`config.mk`:
```
export PLATFORM = asap7
export DESIGN_NAME = ram_port_arbiter
export DESIGN_NICKNAME = d
export VERILOG_FILES = /design/src/rtl/gpu_pkg.sv /design/src/rtl/arb_starve_sel.sv /design/src/rtl/ram_port_arbiter.sv
export SDC_FILE = /design/constraint.sdc
export NUM_CORES = 1
export LEC_CHECK = 0
export BUFFER_PORTS_ARGS = -buffer_cell BUFx3_ASAP7_75t_R
export CORE_MARGIN = 3
export CORE_UTILIZATION = 45
export CORNER = BC
export CTS_BUF_LIST = BUFx16f_ASAP7_75t_R
export DETAILED_ROUTE_END_ITERATION = 8
export GPL_TIMING_DRIVEN = 0
export PLACE_DENSITY = 0.72
export SETUP_SLACK_MARGIN = 5.0
export SLEW_MARGIN = 5
export SYNTH_ARGS = -nofsm -noshare
export SYNTH_HDL_FRONTEND = slang
export SYNTH_HIERARCHICAL = 1
export SYNTH_MINIMUM_KEEP_SIZE = 0
export SYNTH_SLANG_ARGS = --single-unit
```
`constraint.sdc`:
```
# times in ps, capacitances in fF
create_clock -name gpuClock -period 311 [get_ports gpuClock]
set_input_delay 62.2 -clock gpuClock [delete_from_list [all_inputs] [get_ports gpuClock]]
set_output_delay 62.2 -clock gpuClock [all_outputs]
set_load 3 [all_outputs]
```
`src/rtl/gpu_pkg.sv`:
```
// Shared GPU definitions: arbiter state encoding, port owner codes and default
// layer RAM address width.
package gpu_pkg;

  localparam int DEFAULT_ADDR_W = 20;

  typedef enum logic [1:0] {
    IDLE  = 2'd0,
    ISSUE = 2'd1,
    WAIT  = 2'd2,
    RESP  = 2'd3
  } arbState_e;

  localparam logic OWNER_HOST = 1'b0;
  localparam logic OWNER_REND = 1'b1;

endpackage

```
`src/rtl/arb_starve_sel.sv`:
```
// Host/render winner select with a starvation counter that lets the host
// through after STARVE_MAX consecutive render grants while it waits.
module arb_starve_sel
  import gpu_pkg::*;
#(
  parameter int STARVE_MAX = 8
) (
  input  logic gpuClock,
  input  logic reset,
  input  logic arbEn,
  input  logic hostReq,
  input  logic rendReq,
  input  logic rendering,
  output logic grantValid,
  output logic grantOwner
);

  localparam int CNT_W = $clog2(STARVE_MAX + 1);

  logic [CNT_W-1:0] starveCnt;
  logic             hostStarved;

  assign hostStarved = (starveCnt == CNT_W'(STARVE_MAX));

  always_comb begin
    grantValid = hostReq | rendReq;
    grantOwner = OWNER_HOST;
    if (rendering) begin
      // render has priority during a frame, but a starved host gets one slot
      if (rendReq && !(hostReq && hostStarved)) begin
        grantOwner = OWNER_REND;
      end
    end else if (!hostReq) begin
      grantOwner = OWNER_REND;
    end
  end

  always_ff @(posedge gpuClock or posedge reset) begin
    if (reset) begin
      starveCnt <= '0;
    end else if (arbEn && grantValid) begin
      if (grantOwner == OWNER_HOST) begin
        starveCnt <= '0;
      end else if (hostReq && !hostStarved) begin
        starveCnt <= starveCnt + CNT_W'(1);
      end
    end
  end

endmodule

```
`src/rtl/ram_port_arbiter.sv`:
```
// Single-port layer RAM arbiter between host command accesses and render
// pipeline reads: arbitrate, issue one RAM op, wait (with timeout), respond.
module ram_port_arbiter
  import gpu_pkg::*;
#(
  parameter int ADDR_W     = DEFAULT_ADDR_W,
  parameter int STARVE_MAX = 8,
  parameter int TIMEOUT    = 255
) (
  input  logic              gpuClock,
  input  logic              reset,
  input  logic              hostReq,
  input  logic              hostWrite,
  input  logic [ADDR_W-1:0] hostAddr,
  input  logic [15:0]       hostWData,
  output logic              hostAck,
  output logic [15:0]       hostRData,
  output logic              hostErr,
  input  logic              rendReq,
  input  logic [ADDR_W-1:0] rendAddr,
  output logic              rendAck,
  output logic [15:0]       rendRData,
  output logic              rendErr,
  input  logic              rendering,
  output logic              memStart,
  output logic              memWrite,
  output logic [ADDR_W-1:0] memAddr,
  output logic [15:0]       memWData,
  input  logic              memDone,
  input  logic [15:0]       memRData,
  output logic              busy,
  output logic              owner
);

  localparam int TMO_W = $clog2(TIMEOUT + 1);

  arbState_e        stateReg, stateNext;
  logic [TMO_W-1:0] waitCnt;
  logic             ownerReg;
  logic             grantValid, grantOwner;
  logic             arbEn, timedOut;

  assign arbEn    = (stateReg == IDLE);
  assign timedOut = (waitCnt == TMO_W'(TIMEOUT - 1));

  arb_starve_sel #(
    .STARVE_MAX(STARVE_MAX)
  ) u_sel (
    .gpuClock  (gpuClock),
    .reset     (reset),
    .arbEn     (arbEn),
    .hostReq   (hostReq),
    .rendReq   (rendReq),
    .rendering (rendering),
    .grantValid(grantValid),
    .grantOwner(grantOwner)
  );

  always_ff @(posedge gpuClock or posedge reset) begin
    if (reset) begin
      stateReg <= IDLE;
    end else begin
      stateReg <= stateNext;
    end
  end

  always_comb begin
    stateNext = stateReg;
    case (stateReg)
      IDLE:    if (grantValid) stateNext = ISSUE;
      ISSUE:   stateNext = WAIT;
      WAIT:    if (memDone || timedOut) stateNext = RESP;
      RESP:    stateNext = IDLE;
      default: stateNext = IDLE;
    endcase
  end

  always_ff @(posedge gpuClock or posedge reset) begin
    if (reset) begin
      ownerReg  <= OWNER_HOST;
      memWrite  <= 1'b0;
      memAddr   <= '0;
      memWData  <= '0;
      waitCnt   <= '0;
      hostRData <= '0;
      hostErr   <= 1'b0;
      rendRData <= '0;
      rendErr   <= 1'b0;
    end else begin
      case (stateReg)
        IDLE: begin
          if (grantValid) begin
            ownerReg <= grantOwner;
            if (grantOwner == OWNER_HOST) begin
              memWrite <= hostWrite;
              memAddr  <= hostAddr;
              memWData <= hostWData;
            end else begin
              memWrite <= 1'b0;
              memAddr  <= rendAddr;
              memWData <= '0;
            end
          end
        end
        ISSUE: waitCnt <= '0;
        WAIT: begin
          // response registers load on the way into RESP so they are valid with Ack
          if (memDone || timedOut) begin
            if (ownerReg == OWNER_HOST) begin
              hostRData <= memDone ? memRData : 16'h0;
              hostErr   <= !memDone;
            end else begin
              rendRData <= memDone ? memRData : 16'h0;
              rendErr   <= !memDone;
            end
          end else begin
            waitCnt <= waitCnt + TMO_W'(1);
          end
        end
        default: ;
      endcase
    end
  end

  assign memStart = (stateReg == ISSUE);
  assign hostAck  = (stateReg == RESP) && (ownerReg == OWNER_HOST);
  assign rendAck  = (stateReg == RESP) && (ownerReg == OWNER_REND);
  assign busy     = (stateReg != IDLE);
  assign owner    = ownerReg;

endmodule

```
# == Yosys cells after proc, flatten, opt, wreduce, memory -nomap -nowiden ==
# Cells that the tools add are included.
# word_totals
inputBits,79
register_bits,86
elab_cells,57
# op_classes
n_mux,14
reduce_logical,19
n_bitwise,2
eq_ne,9
add_sub_neg,2
# op_table
operator,n
$mux 16,2
$mux 20,1
$pmux 8 s2,1
$add 8x1->8 const B,1
$eq 8x8->1 const B,1
$mux 4,2
$mux 8,1
$pmux 2 s4,1
$reduce_and 2->1,4
$logic_and 1x1->1,6
$ne 2x2->1 const B,3
$reduce_and 3->1,2
$add 4x1->4 const B,1
$eq 2x2->1 const B,2
$eq 4x4->1 const B,1
$mux 1,4
$mux 2,2
$reduce_bool 2->1,2
$logic_not 1->1,3
$eq 2x1->1 const B,1
$logic_not 2->1,1
$ne 2x1->1 const B,1
$logic_or 1x1->1,1
$not 1->1,1
$or 1x1->1,1

# == Logic depth before layout (Yosys ltp) ==
# Gate-level depths: netlist of the first run.
# logic_depth
ltp_word,8
mapped_depth,8
depth_no_buf,6

# == By module ==
# The synthesis of the first run kept the hierarchy.
# by_module_without_submodules
module,area_each_um2,cells_per_inst,instances
ram_port_arbiter,56.949,393,1
arb_starve_sel,4.695,36,1

# == Worst setup path after synthesis of the first run ==
# OpenSTA, ideal clock, no wires.
# synth_timing
path_kind,input-to-reg
start,in hostReq
end,reg memWData[0]
setup_time_ps,14.8
path_buffers,2
required_time_ps,296.2
slack_ps,92.6
stages,7
arrival_time_ps,203.6
path_cell_list,AND5x1 -> NOR2x1 -> BUFx2 -> INVx1 -> BUFx2 -> AND3x1 -> AO21x1
# synth_via
elab_chain_cells,6
word_cells_on_any_way,9
classes_between,mux: 4; bitwise: 1; reduce/logical: 4
# synth_rtl
item,line,source
from (decl),ram_port_arbiter.sv:12,"input logic hostReq,"
$logic_and 1x1->1,arb_starve_sel.sv:30,if (rendReq && !(hostReq && hostStarved)) begin
$logic_not 1->1,arb_starve_sel.sv:30,
$logic_and 1x1->1,arb_starve_sel.sv:30,
$mux 1,arb_starve_sel.sv:30,
$mux 1 (*),arb_starve_sel.sv:28,if (rendering) begin
via grantOwner,ram_port_arbiter.sv:40,"logic grantValid, grantOwner;"
$mux 16 (*),ram_port_arbiter.sv:94,if (grantOwner == OWNER_HOST) begin
to (signal assigned),ram_port_arbiter.sv:97,memWData <= hostWData;
to (decl),ram_port_arbiter.sv:28,"output logic [15:0] memWData,"
# The timed path passes the listed nets; every way through them passes the cells marked *.
# A chain may end at the register's enable or synchronous reset.

# == Worst setup path in the final report of the first run ==
# layout_timing
start,reg u_sel.starveCnt[3]
end,reg memWData[1]
# layout_via
elab_chain_cells,7
# layout_rtl
item,line,source
from (decl),arb_starve_sel.sv:20,logic [CNT_W-1:0] starveCnt;
from (signal assigned),arb_starve_sel.sv:45,starveCnt <= starveCnt + CNT_W'(1);
$eq 4x4->1,arb_starve_sel.sv:23,assign hostStarved = (starveCnt == CNT_W'(STARVE_MAX));
$logic_and 1x1->1,arb_starve_sel.sv:30,
$logic_not 1->1,arb_starve_sel.sv:30,
$logic_and 1x1->1,arb_starve_sel.sv:30,
$mux 1,arb_starve_sel.sv:30,
$mux 1,arb_starve_sel.sv:28,
via grantOwner,ram_port_arbiter.sv:40,
$mux 16,ram_port_arbiter.sv:94,
# The timed path passes the listed nets, and every way through them passes these cells.

==> results.md, run 1 <==
* Status: complete, no violations
* RSZ-0062 raised after global routing: false
* Crit path kind: flop to flop
* WP data arrival at 262 ps
* Sw Ratio at 37.6%
* Fin nets at 759
* Gate power share at 47.9%
* Final period util at 77.2%
* CP Launch Type: flop
* Die Wd at 17.7 um
* Bufs and invs on worst path at 4
* Grt total ovfl at 0
* Synth cell types at 33
* Ys Warns at 33
* Clk network pwr share at 19.5%
* Drt wl/cell at 2.21 um
* Clock sink count at 86
* Largest net degree at the start of global routing at 43
* Initial Utilization at 46.6%
* Most instantiated cells after synthesis: INVx1, DFFASRHQNx1, NAND2x1
* Fin area at 85.5 um2
* Least-Margin Pin Slew at 61.6 ps
* Final core occ at 64.6%
* DRC viols at 0
* Clk slew on worst S/H paths at 10 ps
* Drt first pass iters at 4
* P_int at 1440 uW
* Clock Skew at 3.27 ps
* Min-delay worst type: input port to async pin
* H-tree depth reported by CTS at 3
* Switching power total at 867 uW
* DR vias/cell at 6.29
* Slowest stage delay, CP at 48 ps
* Slew margin rel. at 80.8%
* Total Wirelength at 1.70 mm
* R2R Path Start: u_sel/starveCnt[3]
* # setup viols final at 0
* RePlAce Congestion at 0.560
* Num rows at 42
* Via count at 4838
* Share of post-route cells with drive strength above 1 at 37.2%
* Area grow syn2layout at 38.7%
* CTS tree: built
* Resized cells post-CTS at 0
* Die Area at 313 um2
* Critical-path top delay cell: DFFASRHQNx1
* Leakage at 0.0423 uW
* Clk Latency, worst-skew pair at 37 ps
* Worst reg-to-reg setup slack at 71 ps
* Syn_area_per_cell at 0.144 um2
* Max-slew violations at 0
* Most common cell in the synthesized netlist: INVx1
* Family with the most delay on the worst path: buffers and inverters
* Fraction of registers with async set or reset after synthesis at 100%
* Mapped cell area at 61.6 um2
* Synth area leaders: DFFASRHQNx1, INVx1, AOI21x1, OA211x2, NAND2x1
* Power Dens Cells at 27000 mW/mm2
* Clock root cell: BUFx16f
* First-pass GRT wire length at 2.58 mm
* Number of global-route vias before repair at 4456
* Fmax at 4170 MHz
* DP HPWL at 1.39 mm
* Share of power burned in registers at 32.6%
* Yosys top cell area share at 52.9%
* Post-CTS Hold Fix Bufs at 0
* Reg-to-reg endpoint: memWData[1]
* WP data required at 333 ps
* Antenna cells at 0
* Final hold violations at 0
* IO Count at 155
* Setup tns final at 0 ps
* Yosys top cell by area: DFFASRHQNx1
* Dpl cell area at 81.9 um2
* Routed Antenna Nets at 0
* CP endpoint kind: flop
* Tot GR Track Use at 6.46%
* Crit-path cells: INVx1 -> AND5x1 -> NOR2x1 -> BUFx2 -> INVx1 -> BUFx2 -> AND3x1 -> AO21x1
* Port buffer count at 154
* Post-layout min period at 240 ps
* Seq cells post-synth at 86
* Reg2reg path depth at 8
* Die height at 17.7 um
* Worst vdd ir at 8.51 mV
* TritonCTS Buffers at 9
* Top_reg_cell synth: DFFASRHQNx1
* Cells after Synth at 429
* Core area at 132 um2
* Clock Path Buffers at 2
* Drt initial violations at 137
* Setup bufs post-CTS at 0
* Seq/Total Area, Yosys at 52.9%
* Crit Path Max Fanout at 10
* Reported max-cap violation count at 0
==> cells in the final DEF (no fill, tap or decap) <==
cell,Yosys,final
BUFx4f,1,1
AO22x1,14,14
AND4x2,1,1
AND4x1,3,3
OA211x2,22,22
BUFx6f,2,2
TIEHIx1,2,86
OAI22x1,2,2
OA21x2,6,6
OR5x1,3,3
AND2x2,5,5
OR4x2,1,1
OR2x2,3,3
NAND2x2,3,3
INVx1,112,112
INVx3,0,1
NAND3x1,1,1
NOR3x1,1,1
INVx4,0,1
OR3x1,4,4
BUFx16f,0,11
NAND2x1,29,29
AO21x1,27,27
OA31x2,1,1
CKINVDCx5p33,0,1
OAI21x1,6,6
AO31x2,1,1
AND3x1,23,23
BUFx2,19,19
NOR2x1,5,5
AO22x2,16,16
OR4x1,3,3
DFFASRHQNx1,86,86
AND5x1,1,1
AOI21x1,24,24
BUFx3,1,155
INVx2,0,4
OR2x4,1,1
==> metal layers <==
metal	GRT usage [%]	up-vias	wire, um
M1	-	1801	-
M2	12.9	2606	586
M3	11.0	325	703
M4	4.16	106	239
M5	4.17	0	172
M6	0	0	0
M7	0	-	0
==> logic make-up (layout without fill, tap and decap cells) <==
group / after synthesis / after routing / synth area share (%)
flops: 86 / 86 / 52.9
other cells: 2 / 86 / 0.142
compound gates: 119 / 119 / 22.6
simple gates: 87 / 87 / 13.3
buf+inv: 135 / 307 / 11.0
==> per-stage QoR <==
stage | power, uW | worst slack (ps) | std cells | hold WS, ps
6_report | 2310 | 70.9 | 769 | 24.6
5_1_grt | 2390 | 63.2 | 769 | 23.5
2_1_floorplan | 1470 | 92.6 | 513 | 38.0
3_5_place_dp | 1880 | 56.9 | 753 | 39.3
3_3_place_gp | 1870 | 49.5 | 751 | 39.0
4_1_cts | 2330 | 72.1 | 769 | 23.7
==> cell type report <==
type / instances / area (um2)
Timing Repair Buffer: 156 / 14.1
Sequential cell: 86 / 32.6
Multi-Input combinational cell: 206 / 22.2
Fill cell: 735 / 46.8
Buffer: 23 / 1.88
Inverter: 112 / 4.91
Clock buffer: 9 / 2.89
Clock inverter: 7 / 0.700
Tap cell: 84 / 2.45
Tie cell: 86 / 3.76
==> power groups by stage <==
stage          clock network, uW  registers [uW]  logic, uW
2_1_floorplan                  0             753        714
3_3_place_gp                   0             761       1110
3_5_place_dp                   0             761       1120
4_1_cts                      453             754       1120
5_1_grt                      467             761       1160
6_report                     450             751       1110
==> flip-flops by register name, summed over array words and instances (netlist names) <==
signal,cells
memAddr,20
hostRData,16
memWData,16
rendRData,16
waitCnt,8
u_sel/starveCnt,4
stateReg,2
hostErr,1
memWrite,1
owner,1
rendErr,1
==> worst max path at each step <==
stage	slack, ps	endpoint	start	depth (start not counted)
3_3_place_gp	49	memAddr[6]	reset	2
3_5_place_dp	57	memWData[1]	hostReq	8
2_1_floorplan	93	memWData[0]	hostReq	7
5_1_grt	63	memWData[5]	u_sel/starveCnt[3]	8
6_report	71	memWData[1]	u_sel/starveCnt[3]	8
4_1_cts	72	memWData[1]	u_sel/starveCnt[3]	8
(Power assumes the default switching activity.)
==> inputs of run 2 (changes only) <==
ABC_AREA = 1   (was unset)
PLACE_DENSITY = 0.75   (was 0.72)
clock period = 220 ps   (was 311 ps; I/O delays follow)
==> results.md, run 2 <==
* Drt first pass iters at 2
* Yosys top cell area share at 49.6%
* Initial Utilization at 47.0%
* Die Area at 327 um2
* DR vias/cell at 5.92
* Max-slew violations at 0
* Via count at 4811
* Fmax at 4870 MHz
* Final Power at 3470 uW
* Clock root cell: BUFx16f
* RePlAce Congestion at 0.540
* Inst Count DP at 792
* Switching power total at 1340 uW
* Most frequent cells in the layout: BUFx3, INVx1, DFFASRHQNx1, TIEHIx1
* Routed Antenna Nets at 0
* WP data required at 242 ps
* Drt wl/cell at 2.09 um
* P_int at 2140 uW
* Gate power share at 49.9%
* Final period util at 93.4%
* Final hold violations at 0
* Leakage at 0.0446 uW
* Die Wd at 18.1 um
* Most instantiated cells after synthesis: INVx1, DFFASRHQNx1, AND2x2, OAI21x1, AO21x1
* WP data arrival at 227 ps
* Largest Register: memAddr
* Worst vdd ir at 12.9 mV
* Post-layout min period at 205 ps
* RSZ-0062 raised after global routing: false
* Share of post-route cells with drive strength above 1 at 36.6%
* Number of global-route vias before repair at 4655
* # setup viols final at 0
* Clock sink count at 86
* Ys Warns at 33
* Fin nets at 801
* Clk network pwr share at 17.5%
* Power Dens Cells at 38700 mW/mm2
* Total Wirelength at 1.70 mm
* Multi-input gate area at 26.0 um2
* Clock Path Buffers at 2
* Fraction of registers with async set or reset after synthesis at 100%
* TritonCTS Buffers at 9
* Seq cells post-synth at 86
* Status: complete, no violations
* Storage cell area at 32.6 um2
* Clk slew on worst S/H paths at 9 ps
* CP Launch Type: flop
* Synth area leaders: DFFASRHQNx1, OAI21x1, INVx1, AND2x2, AO21x1
* Leading cell type in the layout, fill and taps excluded: BUFx3
* Mapped cell area at 65.7 um2
* IO Count at 155
* Tot GR Track Use at 6.30%
* Yosys top cell by area: DFFASRHQNx1
* Share of power burned in registers at 32.5%
* Syn_area_per_cell at 0.141 um2
* Num rows at 43
* Least-Margin Pin Slew at 68.6 ps
* Fillers at 755
* Drt initial violations at 74
* DP HPWL at 1.44 mm
* Cells after Synth at 466
* Area grow syn2layout at 36.6%
* Crit Path Max Fanout at 10
* Sw Ratio at 38.4%
* Reported max-cap violation count at 0
* Clk Latency, worst-skew pair at 38 ps
* Slew margin rel. at 78.6%
* Clock Skew at 2.80 ps
* Top_reg_cell synth: DFFASRHQNx1
* Crit path kind: flop to flop
* Seq/Total Area, Yosys at 49.6%
* H-tree depth reported by CTS at 3
* Largest net degree at the start of global routing at 41
* Core area at 140 um2
* Most common cell in the synthesized netlist: INVx1
* Grt total ovfl at 0
* Non-filler cells, final at 812
* Synth cell types at 27
* CTS tree: built
* CP endpoint kind: flop
* Antenna cells at 0
* Port buffer count at 154
* DRC viols at 0
* Min-delay worst type: input port to async pin
* Max reg flops at 20
* First-pass GRT wire length at 2.56 mm
* Die height at 18.1 um
-- run 2: cell count changes after synthesis, moves of 6 or more --
| cell | change |
|---|---|
| AO21x1 | +13 |
| OAI21x1 | +36 |
| AOI21x1 | -15 |
| XOR2x2 | +7 |
| OA21x2 | -6 |
| AO22x2 | -16 |
| AND2x2 | +37 |
| NOR2x1 | +8 |
| OA211x2 | -22 |
| NAND2x1 | -8 |
| INVx1 | -8 |
| OR4x1 | +29 |
| AND3x1 | -18 |
-- run 2: per-layer routing --
layer  global-route usage [%]  vias up  routed length, um  part of all wire, %
M1                          -     1890                  -                    -
M2                       11.3     2500                494                   29
M3                       10.6      323                692                   41
M4                       6.33       98                367                   22
M5                       3.45        0                140                  8.3
M6                          0        0                  0                    0
M7                          0        -                  0                    0
-- run 2: through the flow --
step           hold slack, ps  util, %  area [um2]  setup TNS (ps)  setup slack (ps)
2_1_floorplan            36.9        -        69.3               0              24.5
3_3_place_gp             37.8     61.0        85.3           -1486             -20.9
3_5_place_dp             38.3     61.5        86.0               0              11.9
4_1_cts                  7.13     63.8        89.2               0              6.77
5_1_grt                  10.2     64.2        89.7               0              7.44
6_report                 8.04     64.2        89.7               0              14.5
-- run 2: cell type report --
cell class | count | area share (%)
plain buffers | 25 | 2.57
repair buffers | 161 | 16.2
flip-flops and latches | 86 | 36.3
clock buffers | 9 | 3.22
tie cells | 86 | 4.19
clock inverters | 6 | 0.341
multi-input cells | 245 | 28.9
inverters | 108 | 5.38
well taps | 86 | 2.80
-- run 2: logic make-up (layout without fill, tap and decap cells) --
family	after synthesis	in the layout	share of synthesized area [%]
buffers and inverters	133	309	10.8
AND/OR/NAND/NOR	129	129	19.7
AO/OA/AOI/OAI	108	108	17.8
flip-flops	86	86	49.6
XOR/XNOR	8	8	1.95
other	2	86	0.133
-- run 2: worst paths after layout --
kind | slack (ps) | depth (start not counted) | from | end
min | 8 | 2 | reset | u_sel/starveCnt[0]
max in group asynchronous | 158 | 3 | reset | memWrite
max | 15 | 7 | waitCnt[3] | rendRData[0]
min in group gpuClock | 17 | 2 | hostWData[11] | memWData[11]
max reg2reg | 15 | 7 | waitCnt[3] | rendRData[0]
min reg2reg | 38 | 1 | rendRData[11] | rendRData[11]
-- run 2: worst max-delay path, cell delays in order (launching register included) --
cell	delay, ps
DFFASRHQNx1	54
NOR2x2	17
NAND2x1	17
OAI21x1	20
NAND2x2	23
NOR2x2	22
BUFx12f	21
OAI21x1	9
-- run 2: timing repair --
action / CTS / global route
resized for setup: 2 / 1
hold buffers: 0 / 0
endpoints found under the setup margin: 1 / 21
setup buffers: 0 / 5
-- run 2: power groups by stage --
stage,combinational (uW),sequential [uW],clock (uW)
after global placement,1710,1140,0
final,1740,1130,610
after detailed placement,1730,1150,0
after CTS,1740,1140,616
after floorplan,1140,1130,0
after global routing,1830,1150,634
==> inputs of run 3 (changes only) <==
CORE_UTILIZATION = 48   (was 45)
PLACE_DENSITY = 0.79   (was 0.75)
SLEW_MARGIN = unset   (was 5)
==> results.md, run 3 (synthesized netlist as in run 2, its figures left out) <==
* Status: complete, no violations
* Total Wirelength at 1.72 mm
* Worst vdd ir at 11.3 mV
* Grt total ovfl at 0
* Power Dens Cells at 38900 mW/mm2
* Largest Register: memAddr
* DP HPWL at 1.45 mm
* Die Area at 313 um2
* Clock Skew at 3.19 ps
* Clock Path Buffers at 2
* Core area at 132 um2
* IO Count at 155
* CTS tree: built
* CP endpoint kind: flop
* Share of post-route cells with drive strength above 1 at 36.5%
* DR WL M4 at 366 um
* Clock root cell: BUFx16f
* Clk slew on worst S/H paths at 10 ps
* Reported max-cap violation count at 0
* Fin nets at 803
* Setup ws final at 12.3 ps
* DRC viols at 0
* Final period util at 94.4%
* Via count at 4939
* M2 Wirelength at 535 um
* Post-layout min period at 208 ps
* Most frequent cells in the layout: BUFx3, INVx1, DFFASRHQNx1, TIEHIx1
* Slew margin rel. at 78.7%
* DR vias/cell at 6.08
* Final Power at 3490 uW
* Tot GR Track Use at 6.61%
* TritonCTS Buffers at 9
* Resized cells post-CTS at 0
* WP data arrival at 229 ps
* Final core occ at 67.8%
* RSZ-0062 raised after global routing: false
* RePlAce Congestion at 0.534
* Drt wl/cell at 2.12 um
* Die height at 17.7 um
* Dpl cell area at 85.9 um2
* Leading cell type in the layout, fill and taps excluded: BUFx3
* Min-delay worst type: input port to async pin
* Setup tns final at 0 ps
* H-tree depth reported by CTS at 3
* Num rows at 42
* Clock sink count at 86
* Drt initial violations at 112
* Final hold violations at 0
* WP data required at 241 ps
* Pre-CTS WS at 7.83 ps
* Routed length on M3 at 717 um
* Drt first pass iters at 4
* Area grow syn2layout at 36.6%
* Die Wd at 17.7 um
* Largest net degree at the start of global routing at 41
* First-pass GRT wire length at 2.63 mm
* # setup viols final at 0
* Number of global-route vias before repair at 4760
* Initial Utilization at 49.6%
* CP Launch Type: flop
* Max-slew violations at 0
* Critical-path top delay cell: DFFASRHQNx1
* Least-Margin Pin Slew at 68.1 ps
* Routed Antenna Nets at 0
* Port buffer count at 154
* Clk Latency, worst-skew pair at 38 ps
* Leakage at 0.0445 uW
* Antenna cells at 0
* Crit-path cells: NOR2x2 -> NAND2x1 -> OAI21x1 -> NAND2x2 -> NOR2x2 -> BUFx12f -> OAI21x1
* Crit Path Max Fanout at 10
* Fmax at 4810 MHz
* Crit path kind: flop to flop
* Fin area at 89.7 um2
* Max reg flops at 20
* Slowest stage delay, CP at 54 ps
## run 3: changes by cell type in the layout (fill, tap and decap cells not counted)
| cell | change |
|---|---|
| NAND2x1 | +1 |
| BUFx2 | +1 |
| INVx2 | -1 |
| INVx1 | +1 |
| NAND2x2 | -1 |
| BUFx3 | +1 |
## run 3: timing repair
action / in CTS / in global routing
setup buffers: 1 / 6
hold buffers: 0 / 0
setup endpoints to repair: 1 / 32
gates cloned: 0 / 0
## run 3: per-layer routing
| layer | share of wire, % | global-route usage, % | vias up |
|---|---|---|---|
| M1 | - | - | 1894 |
| M2 | 31 | 12.2 | 2594 |
| M3 | 42 | 11.4 | 358 |
| M4 | 21 | 6.50 | 89 |
| M5 | 6.0 | 2.90 | 4 |
| M6 | 0 | 0 | 0 |
| M7 | 0 | 0 | - |
## run 3: worst paths after layout
| kind | depth (start not counted) | from | slack (ps) | to |
|---|---|---|---|---|
| setup / recovery | 7 | waitCnt[3] | 12 | hostRData[3] |
| hold / removal | 2 | reset | 6 | u_sel/starveCnt[3] |
| setup reg to reg | 7 | waitCnt[3] | 12 | hostRData[3] |
| hold reg to reg | 1 | rendRData[3] | 38 | rendRData[3] |
| max in group asynchronous | 3 | reset | 147 | stateReg[1] |
| min in group gpuClock | 2 | hostWData[4] | 17 | memWData[4] |
## run 3: cell type report
| cell class | count | area [um2] |
|---|---|---|
| well taps | 84 | 2.45 |
| flip-flops and latches | 86 | 32.6 |
| tie cells | 86 | 3.76 |
| inverters | 108 | 4.81 |
| repair buffers | 163 | 14.7 |
| fillers | 727 | 42.5 |
| clock inverters | 6 | 0.306 |
| multi-input cells | 245 | 25.9 |
| plain buffers | 25 | 2.29 |
| clock buffers | 9 | 2.89 |
## run 3: metrics by stage
stage | instances | hold WS [ps]
global route | 812 | 8.07
CTS | 806 | 7.34
floorplan | 550 | 36.9
detailed placement | 790 | 38.2
finish | 812 | 6.26
global placement | 788 | 37.8
## run 3: power breakdown
group | total, uW | internal [uW] | switching [uW]
registers | 1130 | 958 | 168
clock network | 611 | 378 | 233
logic | 1750 | 811 | 938
total | 3490 | 2150 | 1340
## run 3: critical path: cells and delay by family (launching register included)
family	cells	cell delay, ps
buf+inv	1	21
flops	1	54
compound gates	2	31
simple gates	4	81
